[src/rtl/mem_model_q_drain.sv]
// Drains posted writes {addr, be, data} from a FWFT request queue onto a req/ack
// memory write port, with an ack timeout (sticky err) and a completed-write counter.
module mem_model_q_drain #(
    parameter int ADDRW   = 8,
    parameter int BEW     = 4,
    parameter int DATAW   = 32,
    parameter int WIDTH   = ADDRW + BEW + DATAW,
    parameter int MAXWAIT = 15
) (
    input  logic             clk,
    input  logic             reset_n,
    input  logic             clr,
    input  logic             q_empty,
    input  logic [WIDTH-1:0] q_rdata,
    output logic             q_read,
    output logic             mem_wr,
    output logic [ADDRW-1:0] mem_addr,
    output logic [BEW-1:0]   mem_be,
    output logic [DATAW-1:0] mem_wdata,
    input  logic             mem_ack,
    output logic             busy,
    output logic             err,
    output logic [15:0]      drained_count
);

    localparam int CNTW = (MAXWAIT < 2) ? 1 : $clog2(MAXWAIT);
    localparam logic [CNTW-1:0] WAIT_LAST = CNTW'(MAXWAIT - 1);

    typedef enum logic {IDLE = 1'b0, ISSUE = 1'b1} state_t;

    state_t           state_q, state_d;
    logic [CNTW-1:0]  wait_q, wait_d;
    logic             err_q, err_d;
    logic [15:0]      cnt_q, cnt_d;
    logic [ADDRW-1:0] addr_q;
    logic [BEW-1:0]   be_q;
    logic [DATAW-1:0] wdata_q;

    logic pop;
    logic ack_ok;
    logic timeout;

    assign ack_ok  = (state_q == ISSUE) && mem_ack;
    assign pop     = !clr && !q_empty && ((state_q == IDLE) || ack_ok);
    assign timeout = (state_q == ISSUE) && !mem_ack && (wait_q == WAIT_LAST);

    always_ff @(posedge clk or negedge reset_n) begin
        if (!reset_n) begin
            state_q <= IDLE;
        end else begin
            state_q <= state_d;
        end
    end

    always_comb begin
        state_d = state_q;
        if (clr) begin
            state_d = IDLE;
        end else begin
            case (state_q)
                IDLE:    if (pop) state_d = ISSUE;
                ISSUE: begin
                    if (mem_ack)      state_d = pop ? ISSUE : IDLE;
                    else if (timeout) state_d = IDLE;
                end
                default: state_d = IDLE;
            endcase
        end
    end

    always_comb begin
        q_read = pop;
        mem_wr = (state_q == ISSUE);
        busy   = (state_q != IDLE) || !q_empty;
    end

    // Timeout drops the entry without counting it; clr overrides everything.
    always_comb begin
        wait_d = '0;
        err_d  = err_q | timeout;
        cnt_d  = ack_ok ? cnt_q + 16'd1 : cnt_q;
        if ((state_q == ISSUE) && !mem_ack && !timeout) begin
            wait_d = wait_q + CNTW'(1);
        end
        if (clr) begin
            wait_d = '0;
            err_d  = 1'b0;
            cnt_d  = '0;
        end
    end

    always_ff @(posedge clk or negedge reset_n) begin
        if (!reset_n) begin
            wait_q <= '0;
            err_q  <= 1'b0;
            cnt_q  <= '0;
        end else begin
            wait_q <= wait_d;
            err_q  <= err_d;
            cnt_q  <= cnt_d;
        end
    end

    // Entry fields are captured only on a pop; clr leaves them untouched.
    always_ff @(posedge clk or negedge reset_n) begin
        if (!reset_n) begin
            addr_q  <= '0;
            be_q    <= '0;
            wdata_q <= '0;
        end else if (pop) begin
            wdata_q <= q_rdata[DATAW-1:0];
            be_q    <= q_rdata[DATAW+BEW-1:DATAW];
            addr_q  <= q_rdata[WIDTH-1:DATAW+BEW];
        end
    end

    assign mem_addr      = addr_q;
    assign mem_be        = be_q;
    assign mem_wdata     = wdata_q;
    assign err           = err_q;
    assign drained_count = cnt_q;

endmodule
[config.mk]
export PLATFORM = ihp-sg13g2
export DESIGN_NAME = mem_model_q_drain
export DESIGN_NICKNAME = d
export VERILOG_FILES = /design/src/rtl/mem_model_q_drain.sv
export SDC_FILE = /design/constraint.sdc
export NUM_CORES = 1
export LEC_CHECK = 0
export ABC_AREA = 1
export BUFFER_PORTS_ARGS = -buffer_cell sg13g2_buf_1
export CAP_MARGIN = 10
export CORE_MARGIN = 17
export CORE_UTILIZATION = 53
export DETAILED_ROUTE_END_ITERATION = 12
export MAX_ROUTING_LAYER = Metal4
export PLACE_DENSITY = 0.92
export SYNTH_ARGS = -nofsm -noshare
export SYNTH_HDL_FRONTEND = slang
export SYNTH_SLANG_ARGS = --single-unit
[constraint.sdc]
create_clock -name clk -period 3 [get_ports clk]
set_input_delay 0.3 -clock clk [delete_from_list [all_inputs] [get_ports clk]]
set_output_delay 0.3 -clock clk [all_outputs]
set_load 0.01 [all_outputs]
== Word-level counts from Yosys, hierarchy flattened ==
Index checks and enable logic that the tools add are counted.
Cells by class
  add/sub/neg operators: 2
  equality and inequality tests: 1
  muxes and demuxes: 10
  bitwise operators: 2
  reductions and logical operators: 13
Operators with widths (count)
  16-bit 2-to-1 mux: 2
  16-bit by 1-bit adder with 16-bit output, second input constant: 1
  4-bit 2-to-1 mux: 2
  1-bit logical AND: 6
  1-bit 2-to-1 mux: 5
  4-bit by 1-bit adder with 4-bit output, second input constant: 1
  4-bit == test, second input constant: 1
  1-bit zero test: 4
  1-bit logical OR: 2
  1-bit case mux with 2 select lines: 1
  2-bit nonzero test: 1
  1-bit inverter: 1
  1-bit OR: 1
Storage, ports and cells
  flip-flop bits (word level): 66
  input port bits: 49

== Longest topological paths before layout ==
Gate-level depths: netlist of the first run.
  depth after elaboration: 7
  depth in mapped cells: 10
  mapped depth without buffers: 10

== Worst setup path after synthesis of the first run ==
OpenSTA, ideal clock, no wires.
  kind: input to register
  start: in mem_ack
  end: reg cnt_q[15], in the netlist drained_count[15]
  arrival: 1.186 ns
  required time: 2.882 ns
  path slack: 1.696 ns
  cell stages on the path: 10
  cells stage by stage: nand2_2 > inv_4 > nand3_1 > nor3_2 > nand3_1 > nor2_2 > nand2_2 > nor2_2 > nand3_1 > nor2b_1
On the way
  longest elaborated chain between the ends: 2
RTL lines
  start, declared: line 20  | input logic mem_ack,
  1-bit logical AND: line 43  | assign ack_ok = (state_q == ISSUE) && mem_ack;
  2-bit nonzero test (no source line)
  end signal, assigned: line 100  | cnt_q <= cnt_d;
  end, declared: line 34  | logic [15:0] cnt_q, cnt_d;
No other way between the ends.
A chain may end at the register's enable or synchronous reset.

== Final worst setup path of the first run ==
  start: reg state_q, in the netlist mem_wr
  end: out q_read
On the way
  longest elaborated chain between the ends: 3
  elaborated cells between the ends (all ways): 4
  those cells by class: 1 x bitwise; 3 x reduce/logical
RTL lines
  start, declared: line 31  | state_t state_q, state_d;
  start signal, assigned: line 51  | state_q <= state_d;
  1-bit logical AND / 1-bit inverter (equally long branches): line 43, 44
  1-bit logical OR (*): line 44  | assign pop = !clr && !q_empty && ((state_q == IDLE) || ack_ok);
  1-bit logical AND (*): line 44
  end, declared: line 15  | output logic q_read,
Mark *: on every way between the ends. The rest lies on a longest branch, timed or not.

==> flow_metrics.env, run 1 <==
export IMPL_numCtsBuffers=17
export IMPL_sw_frac_of_total=0.171
export IMPL_worst_path_largest_cell_delay_ns=0.21
export IMPL_yosys_warnings=1
export IMPL_postSynthAreaPerCell_um2=22.5
export IMPL_hold_path_class="input pin to flop"
export IMPL_tightest_slew_ns=0.228
export IMPL_layout_common_cells="buf_1, dfrbpq_1, mux2_1"
export IMPL_p_int_w=0.00182
export IMPL_end_kind="output pin"
export IMPL_p_leak_nw=192
export IMPL_clkLatencyLatePin_ns=0.33
export IMPL_crit_chain="inv_1, nor2_1, inv_1, nand2_1, buf_1, inv_1, buf_1"
export IMPL_core_area_um2=8670
export IMPL_start_kind="flop"
export IMPL_crit_type="flop to output pin"
export IMPL_rsz0062_at_grt="no"
export IMPL_ir_drop_v=0.00390
export IMPL_combPwrFrac=0.088
export IMPL_pwr_share_seq=0.609
export IMPL_grt_pass1_wl_um=15000
export IMPL_synthTopCellsByArea="dfrbpq_1, mux2_1, nor2_1"
export IMPL_yosys_area_top_type="dfrbpq_1"
export IMPL_n_tap_cell=0
export IMPL_cts_tree="done"
export IMPL_worstRegToRegCells=10
export IMPL_total_power_w=0.00220
export IMPL_firstDrtPassIters=4
export IMPL_clkSlewWorstSetupHoldPaths_ns=0.03
export IMPL_grt_pass1_vias=2242
export IMPL_finalClockSkew_ns=0.00201
export IMPL_grt_max_degree=17
export IMPL_post_cts_resized=0
export IMPL_cts_hold_buffers=0
export IMPL_initial_utilization=0.566
export IMPL_synth_top_area_frac=0.659
export IMPL_slowest_stage="buf_1"
export IMPL_worstHoldStart="q_rdata[39]"
export IMPL_synthDistinctLibCells=18
export IMPL_ys_seq_elements=66
export IMPL_hold_ws_ns=0.159
export IMPL_antenna_found_initial=0
export IMPL_detail_route_wl_per_cell_um=25.4
export IMPL_crit_required_ns=2.70
export IMPL_path_max_fanout=8
export IMPL_crit_top_cell="inv_1"
export IMPL_dpl_hpwl_um=7720
export IMPL_viasPerCell=5.52
export IMPL_layout_min_cycle_time_ns=1.64
export IMPL_clock_sinks=66
export IMPL_ys_flop_type="dfrbpq_1"
export IMPL_post_route_period_util=0.547
export IMPL_hold_path_cell_count=2
export IMPL_status="finished with violations"
export IMPL_die_w_um=130
export IMPL_die_area_um2=17000
export IMPL_rr_startpoint="drained_count[0]"
export IMPL_h_tree_depth=4
export IMPL_setup_violations=0
export IMPL_tns_ns=0
export IMPL_gpl_final_weighted_congestion=0.696
export IMPL_ys_seq_area_frac=0.659
export IMPL_synth_area_um2=4910
export IMPL_switchingPower_w=0.000376
export IMPL_portBuffers=112
export IMPL_io_pins=113
export IMPL_pwr_share_clk=0.303
export IMPL_crit_arrival_ns=1.34
export IMPL_relSlewSlack=0.909
export IMPL_area_growth_pct=27.7
export IMPL_die_y_um=130
export IMPL_fin_nets=409
export IMPL_drc=0
export IMPL_grt_overflow_total=0
export IMPL_final_common_cell="buf_1"
export IMPL_antenna_diode_count=0
export IMPL_synth_nets=267
export IMPL_rows=24
export IMPL_grt_use_total=0.111
export IMPL_clockBufferDepth=2
export IMPL_wl_um=9450
export IMPL_root_buffer="buf_4"
export IMPL_hold_path_end="mem_addr[3]"
export IMPL_p_per_area_nw_per_um2=350
export IMPL_drive_above_1_share=0.0753
export IMPL_postCtsSetupRepairBufs=0
export IMPL_violations="fanout limit"
export IMPL_slew_violations=0
export IMPL_vias=2052
export IMPL_reg2reg_slack_ns=1.56
export IMPL_drt_antenna_violating_nets=0
export IMPL_drv_fanout=1
export IMPL_max_cap_viol_count=0
export IMPL_r2r_end="drained_count[15]"
export IMPL_hold_violations=0
export IMPL_max_freq_mhz=609
export IMPL_syn_inst=218
export IMPL_drt_iter0_drc=98
## power groups by stage
stage	sequential, W	combinational (W)	clock (W)
floorplan	0.00137	0.0000719	0
global placement	0.00135	0.000189	0
detailed placement	0.00135	0.000194	0
CTS	0.00134	0.000197	0.000677
global route	0.00135	0.000212	0.000716
finish	0.00134	0.000192	0.000666
## kinds of logic (layout without fill, tap and decap cells)
logic type,count (synthesis),count (layout),synth area share
muxes,44,44,0.163
xor gates and xnor gates,1,1,0.00296
AOI/OAI and AO/OA,4,4,0.00739
and+or+nand+nor,75,75,0.134
buffers and inverters,28,182,0.0344
DFF,66,66,0.659
## state kept, by name, summed over array words and instances, names as in the netlist
| signal | cells |
|---|---|
| mem_wdata | 32 |
| drained_count | 16 |
| mem_addr | 8 |
| mem_be | 4 |
| wait_q | 4 |
| err | 1 |
| mem_wr | 1 |
## per-layer routing
metal	routed length, um	GRT usage	part of all wire
Metal2	5000	0.203	0.53
Metal4	109	0	0.012
Metal3	4340	0.125	0.46
Metal5	0	-	0
## area by class of cell
type	count	area, um2
sequential	66	3230
fill	386	2400
multi-input combinational	124	1510
timing repair buffer	129	936
clock buffer	17	392
inverter	22	125
clock inverter	14	76.2
## worst max-delay path, delay by kind of cell (launching register included)
kind | cells | cell delay (ns)
buffers and inverters | 5 | 0.52
flip-flops | 1 | 0.20
AND/OR/NAND/NOR | 2 | 0.30
## cells in the mapped netlist, types with 2 or more instances
cell	number
a21oi_1	2
buf_1	6
dfrbpq_1	66
inv_1	21
mux2_1	44
nand2_1	10
nand2_2	3
nand3_1	6
nand4_1	2
nor2_1	30
nor2_2	2
nor2b_1	2
nor3_1	14
nor3_2	5
o21ai_1	2
## stage by stage
stage                     worst slack, ns  cell area (um2)   util  cells
after global routing                 1.19             6270  0.723    372
final                                1.36             6270  0.723    372
after detailed placement             1.44             5800  0.669    341
after CTS                            1.33             6270  0.723    372
after global placement               1.53             5800  0.669    341
after floorplan                      1.70             4910      -    218
## worst max path at each step
stage / start / depth (start not counted) / endpoint / slack, ns
2_1_floorplan: mem_ack / 10 / drained_count[15] / 1.70
3_3_place_gp: mem_ack / 11 / drained_count[15] / 1.53
3_5_place_dp: mem_ack / 7 / mem_wdata[1] / 1.44
4_1_cts: mem_wr / 7 / q_read / 1.33
5_1_grt: mem_wr / 7 / q_read / 1.19
6_report: mem_wr / 7 / q_read / 1.36
No activity file was read; power rests on OpenSTA's default activity.
==> inputs of run 2 (changes only) <==
Settings changed: ABC_AREA 1 to 0, CORE_UTILIZATION 53 to 50, PLACE_DENSITY 0.92 to 0.87.
Clock period 3 ns to 1.6 ns, I/O delays scaled along.
==> run 2 against run 1 <==
Flip-flop and latch count stayed put. Hold slack worse by 0.14 ns. Synthesized cell count decreased by 6.9%. The flow still finishes with violations (fanout limit). Total power increased by 89%. Sequential power increased by 88%. Register-to-register slack got worse by 1.2 ns. Combinational power grew 100%. Die area up 6.4%.
==> flow_metrics.env, run 2 <==
export IMPL_status="finished with violations"
export IMPL_violations="fanout limit"
export IMPL_drive_above_1_share=0.0640
export IMPL_hold_violations=0
export IMPL_ir_drop_v=0.00645
export IMPL_layout_min_cycle_time_ns=1.42
export IMPL_tightest_slew_ns=0.312
export IMPL_grt_use_total=0.108
export IMPL_slowest_stage="dfrbpq_1"
export IMPL_cts_tree="done"
export IMPL_hold_path_end="mem_be[1]"
export IMPL_yosys_area_top_type="dfrbpq_1"
export IMPL_h_tree_depth=4
export IMPL_clkLatencyLatePin_ns=0.33
export IMPL_crit_arrival_ns=1.26
export IMPL_vias=2037
export IMPL_crit_chain="nand2b_1, nand2b_1, buf_1, inv_1, buf_1"
export IMPL_p_leak_nw=249
export IMPL_worstHoldStart="q_rdata[33]"
export IMPL_path_max_fanout=8
export IMPL_finalClockSkew_ns=0.00769
export IMPL_ys_seq_elements=66
export IMPL_clock_sinks=66
export IMPL_drc=0
export IMPL_core_area_um2=9810
export IMPL_tns_ns=0
export IMPL_syn_inst=203
export IMPL_place_area_um2=5910
export IMPL_synthTopCellsByArea="dfrbpq_1, mux2_1, nor2_1"
export IMPL_clockBufferDepth=2
export IMPL_relSlewSlack=0.875
export IMPL_drt_antenna_violating_nets=0
export IMPL_post_route_period_util=0.887
export IMPL_detail_route_wl_per_cell_um=26.5
export IMPL_final_common_cell="buf_1"
export IMPL_start_kind="flop"
export IMPL_ys_seq_area_frac=0.642
export IMPL_max_cap_viol_count=0
export IMPL_synth_top_area_frac=0.642
export IMPL_r2r_end="drained_count[13]"
export IMPL_fin_ws_ns=0.181
export IMPL_antenna_diode_count=0
export IMPL_synthDistinctLibCells=24
export IMPL_synth_nets=252
export IMPL_rr_startpoint="mem_wr"
export IMPL_worstRegToRegCells=4
export IMPL_largest_reg_flops=32
export IMPL_cts_hold_buffers=0
export IMPL_viasPerCell=5.43
export IMPL_die_w_um=134
export IMPL_antenna_found_initial=0
export IMPL_synth_area_um2=5030
export IMPL_hold_path_cell_count=2
export IMPL_root_buffer="buf_4"
export IMPL_synth_most_common_cell="dfrbpq_1"
export IMPL_postCtsSetupRepairBufs=0
export IMPL_numCtsBuffers=17
export IMPL_grt_pass1_wl_um=15000
export IMPL_firstDrtPassIters=4
export IMPL_drt_iter0_drc=108
export IMPL_worst_path_largest_cell_delay_ns=0.23
export IMPL_initial_utilization=0.513
export IMPL_final_area_um2=6610
export IMPL_clkSlewWorstSetupHoldPaths_ns=0.03
export IMPL_rows=26
export IMPL_n_tap_cell=0
export IMPL_end_kind="output pin"
export IMPL_gpl_final_weighted_congestion=0.705
export IMPL_yosys_warnings=1
export IMPL_post_cts_resized=0
export IMPL_place_ws_ns=0.343
export IMPL_dpl_hpwl_um=7470
export IMPL_hold_path_class="input pin to flop"
export IMPL_yosys_top_cells_count="dfrbpq_1, mux2_1, nor2_1"
export IMPL_ys_flop_type="dfrbpq_1"
export IMPL_max_freq_mhz=705
export IMPL_drv_fanout=1
export IMPL_postSynthAreaPerCell_um2=24.8
export IMPL_setup_violations=0
export IMPL_rsz0062_at_grt="no"
export IMPL_grt_overflow_total=0
export IMPL_die_y_um=134
export IMPL_die_area_um2=18000
export IMPL_p_per_area_nw_per_um2=628
export IMPL_layout_common_cells="buf_1, dfrbpq_1, mux2_1"
export IMPL_grt_pass1_vias=2258
export IMPL_io_pins=113
export IMPL_wl_um=9920
export IMPL_fin_nets=412
export IMPL_area_growth_pct=31.4
export IMPL_crit_required_ns=1.44
export IMPL_portBuffers=112
export IMPL_grt_max_degree=17
export IMPL_slew_violations=0
export IMPL_crit_type="flop to output pin"
export IMPL_reg2reg_slack_ns=0.35
-- run 2: cell type report --
cell class / count / area [um2]
inverter: 3 / 16.3
clock buffer: 17 / 392
timing repair buffer: 150 / 1240
sequential: 66 / 3230
fill: 436 / 3200
multi-input combinational: 125 / 1660
clock inverter: 14 / 76.2
-- run 2: where the power goes --
group | internal (W) | switching, W | total (W)
combinational | 0.000211 | 0.000177 | 0.000388
clock | 0.000779 | 0.000470 | 0.00125
sequential | 0.00245 | 0.0000659 | 0.00252
total | 0.00344 | 0.000713 | 0.00415
-- run 2: kinds of logic (layout without fill, tap and decap cells) --
kind of cell / count (synthesis) / in the layout / share of synthesized area
AO/OA/AOI/OAI: 11 / 11 / 0.0198
AND/OR/NAND/NOR: 56 / 56 / 0.109
flip-flops: 66 / 66 / 0.642
buffers and inverters: 12 / 184 / 0.0285
multiplexers: 46 / 46 / 0.166
XOR/XNOR: 12 / 12 / 0.0346
-- run 2: how the worst max path moves through the flow --
stage               startpoint                 to  depth (start not counted)  slack (ns)
finish                  mem_wr             q_read                          5        0.18
global route            mem_wr             q_read                          5       0.007
CTS                     mem_wr             q_read                          5        0.18
detailed placement     mem_ack  drained_count[13]                          5        0.34
global placement       mem_ack  drained_count[13]                          5        0.38
floorplan               mem_wr  drained_count[13]                          6        0.55
-- run 2: through the flow --
step	std cells	total power, W	util	hold WS (ns)
2_1_floorplan	203	0.00271	-	0.257
3_3_place_gp	330	0.00290	0.603	0.293
3_5_place_dp	330	0.00291	0.603	0.299
4_1_cts	361	0.00417	0.651	0.00126
5_1_grt	375	0.00432	0.674	0.000766
6_report	375	0.00415	0.674	0.0176
-- run 2: worst max-delay path: cells and delay by family (launching register included) --
family / cells / cell delay, ns
flops: 1 / 0.23
simple gates: 2 / 0.27
buf+inv: 3 / 0.42
-- run 2: metal layers --
layer / GRT usage / wire [um] / up-vias
Metal1: - / - / 1092
Metal2: 0.190 / 5420 / 925
Metal3: 0.127 / 4420 / 20
Metal4: 0 / 82 / 0
Metal5: - / 0 / -
==> inputs of run 3 (changes only) <==
Settings changed: MAX_ROUTING_LAYER Metal4 to default.
==> run 3 against run 2 <==
The flow still finishes with violations (fanout limit). Non-clock buffer count down 4. Via count shrank 1.6%. Die area is the same. Routed wire length shrank 0.99%. Count of clock-buffer cells in the layout unchanged. Cell count shrank 1.1%. Register-to-register slack hardly changed. Sequential power barely moved. Largest cell class unchanged. Highest routed layer unchanged.
==> flow_metrics.env, run 3 (synthesis gave the netlist of run 2 again) <==
export IMPL_max_cap_viol_count=0
export IMPL_crit_chain="nand2b_1, nand2b_1, buf_1, inv_1, buf_1"
export IMPL_rsz0062_at_grt="no"
export IMPL_worstHoldStart="q_rdata[33]"
export IMPL_gpl_final_weighted_congestion=0.563
export IMPL_drive_above_1_share=0.0647
export IMPL_numCtsBuffers=17
export IMPL_hold_ws_ns=0.0168
export IMPL_crit_arrival_ns=1.25
export IMPL_path_depth=5
export IMPL_hold_path_class="input pin to flop"
export IMPL_die_y_um=134
export IMPL_p_leak_nw=252
export IMPL_slowest_stage="dfrbpq_1"
export IMPL_crit_required_ns=1.44
export IMPL_ir_drop_v=0.00645
export IMPL_violations="fanout limit"
export IMPL_detail_route_wl_per_cell_um=26.5
export IMPL_root_buffer="buf_4"
export IMPL_portBuffers=112
export IMPL_rr_startpoint="mem_wr"
export IMPL_worst_path_largest_cell_delay_ns=0.23
export IMPL_io_pins=113
export IMPL_vias=2005
export IMPL_end_kind="output pin"
export IMPL_hold_path_cell_count=2
export IMPL_clock_sinks=66
export IMPL_viasPerCell=5.40
export IMPL_layout_min_cycle_time_ns=1.41
export IMPL_worstRegToRegCells=4
export IMPL_drv_fanout=1
export IMPL_grt_pass1_wl_um=15000
export IMPL_n_tap_cell=0
export IMPL_clockBufferDepth=2
export IMPL_layout_common_cells="buf_1, dfrbpq_1, mux2_1"
export IMPL_grt_overflow_total=0
export IMPL_antenna_found_initial=0
export IMPL_max_freq_mhz=707
export IMPL_dpl_hpwl_um=7470
export IMPL_final_fill_count=441
export IMPL_h_tree_depth=4
export IMPL_reg2reg_slack_ns=0.35
export IMPL_grt_use_total=0.0777
export IMPL_initial_utilization=0.513
export IMPL_grt_max_degree=17
export IMPL_post_route_period_util=0.884
export IMPL_rows=26
export IMPL_clkSlewWorstSetupHoldPaths_ns=0.03
export IMPL_final_common_cell="buf_1"
export IMPL_slew_violations=0
export IMPL_startpoint="mem_wr"
export IMPL_antenna_diode_count=0
export IMPL_grt_pass1_vias=2243
export IMPL_finalClockSkew_ns=0.00836
export IMPL_start_kind="flop"
export IMPL_tightest_slew_ns=0.313
export IMPL_largest_reg_flops=32
export IMPL_area_growth_pct=30.1
export IMPL_cpLargestDelayFamily="buffers and inverters"
export IMPL_drt_iter0_drc=116
export IMPL_clkLatencyLatePin_ns=0.33
export IMPL_die_w_um=134
export IMPL_hold_violations=0
export IMPL_multi_input_area_um2=1660
export IMPL_core_area_um2=9810
export IMPL_wl_metal3_um=4420
export IMPL_fin_nets=408
export IMPL_setup_violations=0
export IMPL_path_max_fanout=8
export IMPL_wl_metal2_um=5370
export IMPL_wl_um=9820
export IMPL_seq_area_um2=3230
export IMPL_drc=0
export IMPL_status="finished with violations"
export IMPL_wl_metal4_um=34
export IMPL_drt_antenna_violating_nets=0
export IMPL_tns_ns=0
export IMPL_crit_type="flop to output pin"
export IMPL_post_cts_resized=0
export IMPL_firstDrtPassIters=4
export IMPL_cts_tree="done"
export IMPL_worst_path_buf_inv=3
export IMPL_die_area_um2=18000
export IMPL_p_per_area_nw_per_um2=634
export IMPL_relSlewSlack=0.875
==> run 3: changes by cell type in the layout (fill, tap and decap cells not counted) <==
cell           change
dlygate4sd3_1      -4
==> run 3: final timing paths <==
check	end
min in group asynchronous	mem_be[0]
max in group asynchronous	mem_wdata[9]
max reg2reg	drained_count[8]
min	mem_be[1]
min reg2reg	err
max	q_read
==> run 3: per-layer routing <==
metal	up-vias	track usage	part of all wire
Metal3	6	0.125	0.45
Metal5	-	0	0
Metal4	0	0	0.0035
Metal2	917	0.194	0.55
Metal1	1082	-	-
==> run 3: cell type report <==
| class | instances | share of cell area |
|---|---|---|
| clock inverters | 14 | 0.0116 |
| clock buffers | 17 | 0.0599 |
| multi-input cells | 125 | 0.253 |
| repair buffers | 146 | 0.179 |
| flip-flops and latches | 66 | 0.494 |
| inverters | 3 | 0.00249 |
==> run 3: stage by stage <==
step	area [um2]	util	total power (W)	instances	setup slack [ns]
floorplan	5030	-	0.00271	203	0.552
detailed placement	5910	0.603	0.00291	330	0.343
finish	6550	0.667	0.00415	371	0.185
global route	6550	0.667	0.00432	371	0.0276
global placement	5910	0.603	0.00290	330	0.381
CTS	6380	0.651	0.00417	361	0.184
==> run 3: power by group <==
| group | total, W | switching [W] | internal, W |
|---|---|---|---|
| Sequential | 0.00252 | 0.0000671 | 0.00245 |
| Clock | 0.00125 | 0.000473 | 0.000779 |
| Combinational | 0.000383 | 0.000177 | 0.000206 |
==> run 3: repair_timing <==
| item | in CTS | in global routing |
|---|---|---|
| endpoints found under the hold margin | 0 | 10 |
| hold buffers | 0 | 10 |
| setup buffers | 0 | 0 |
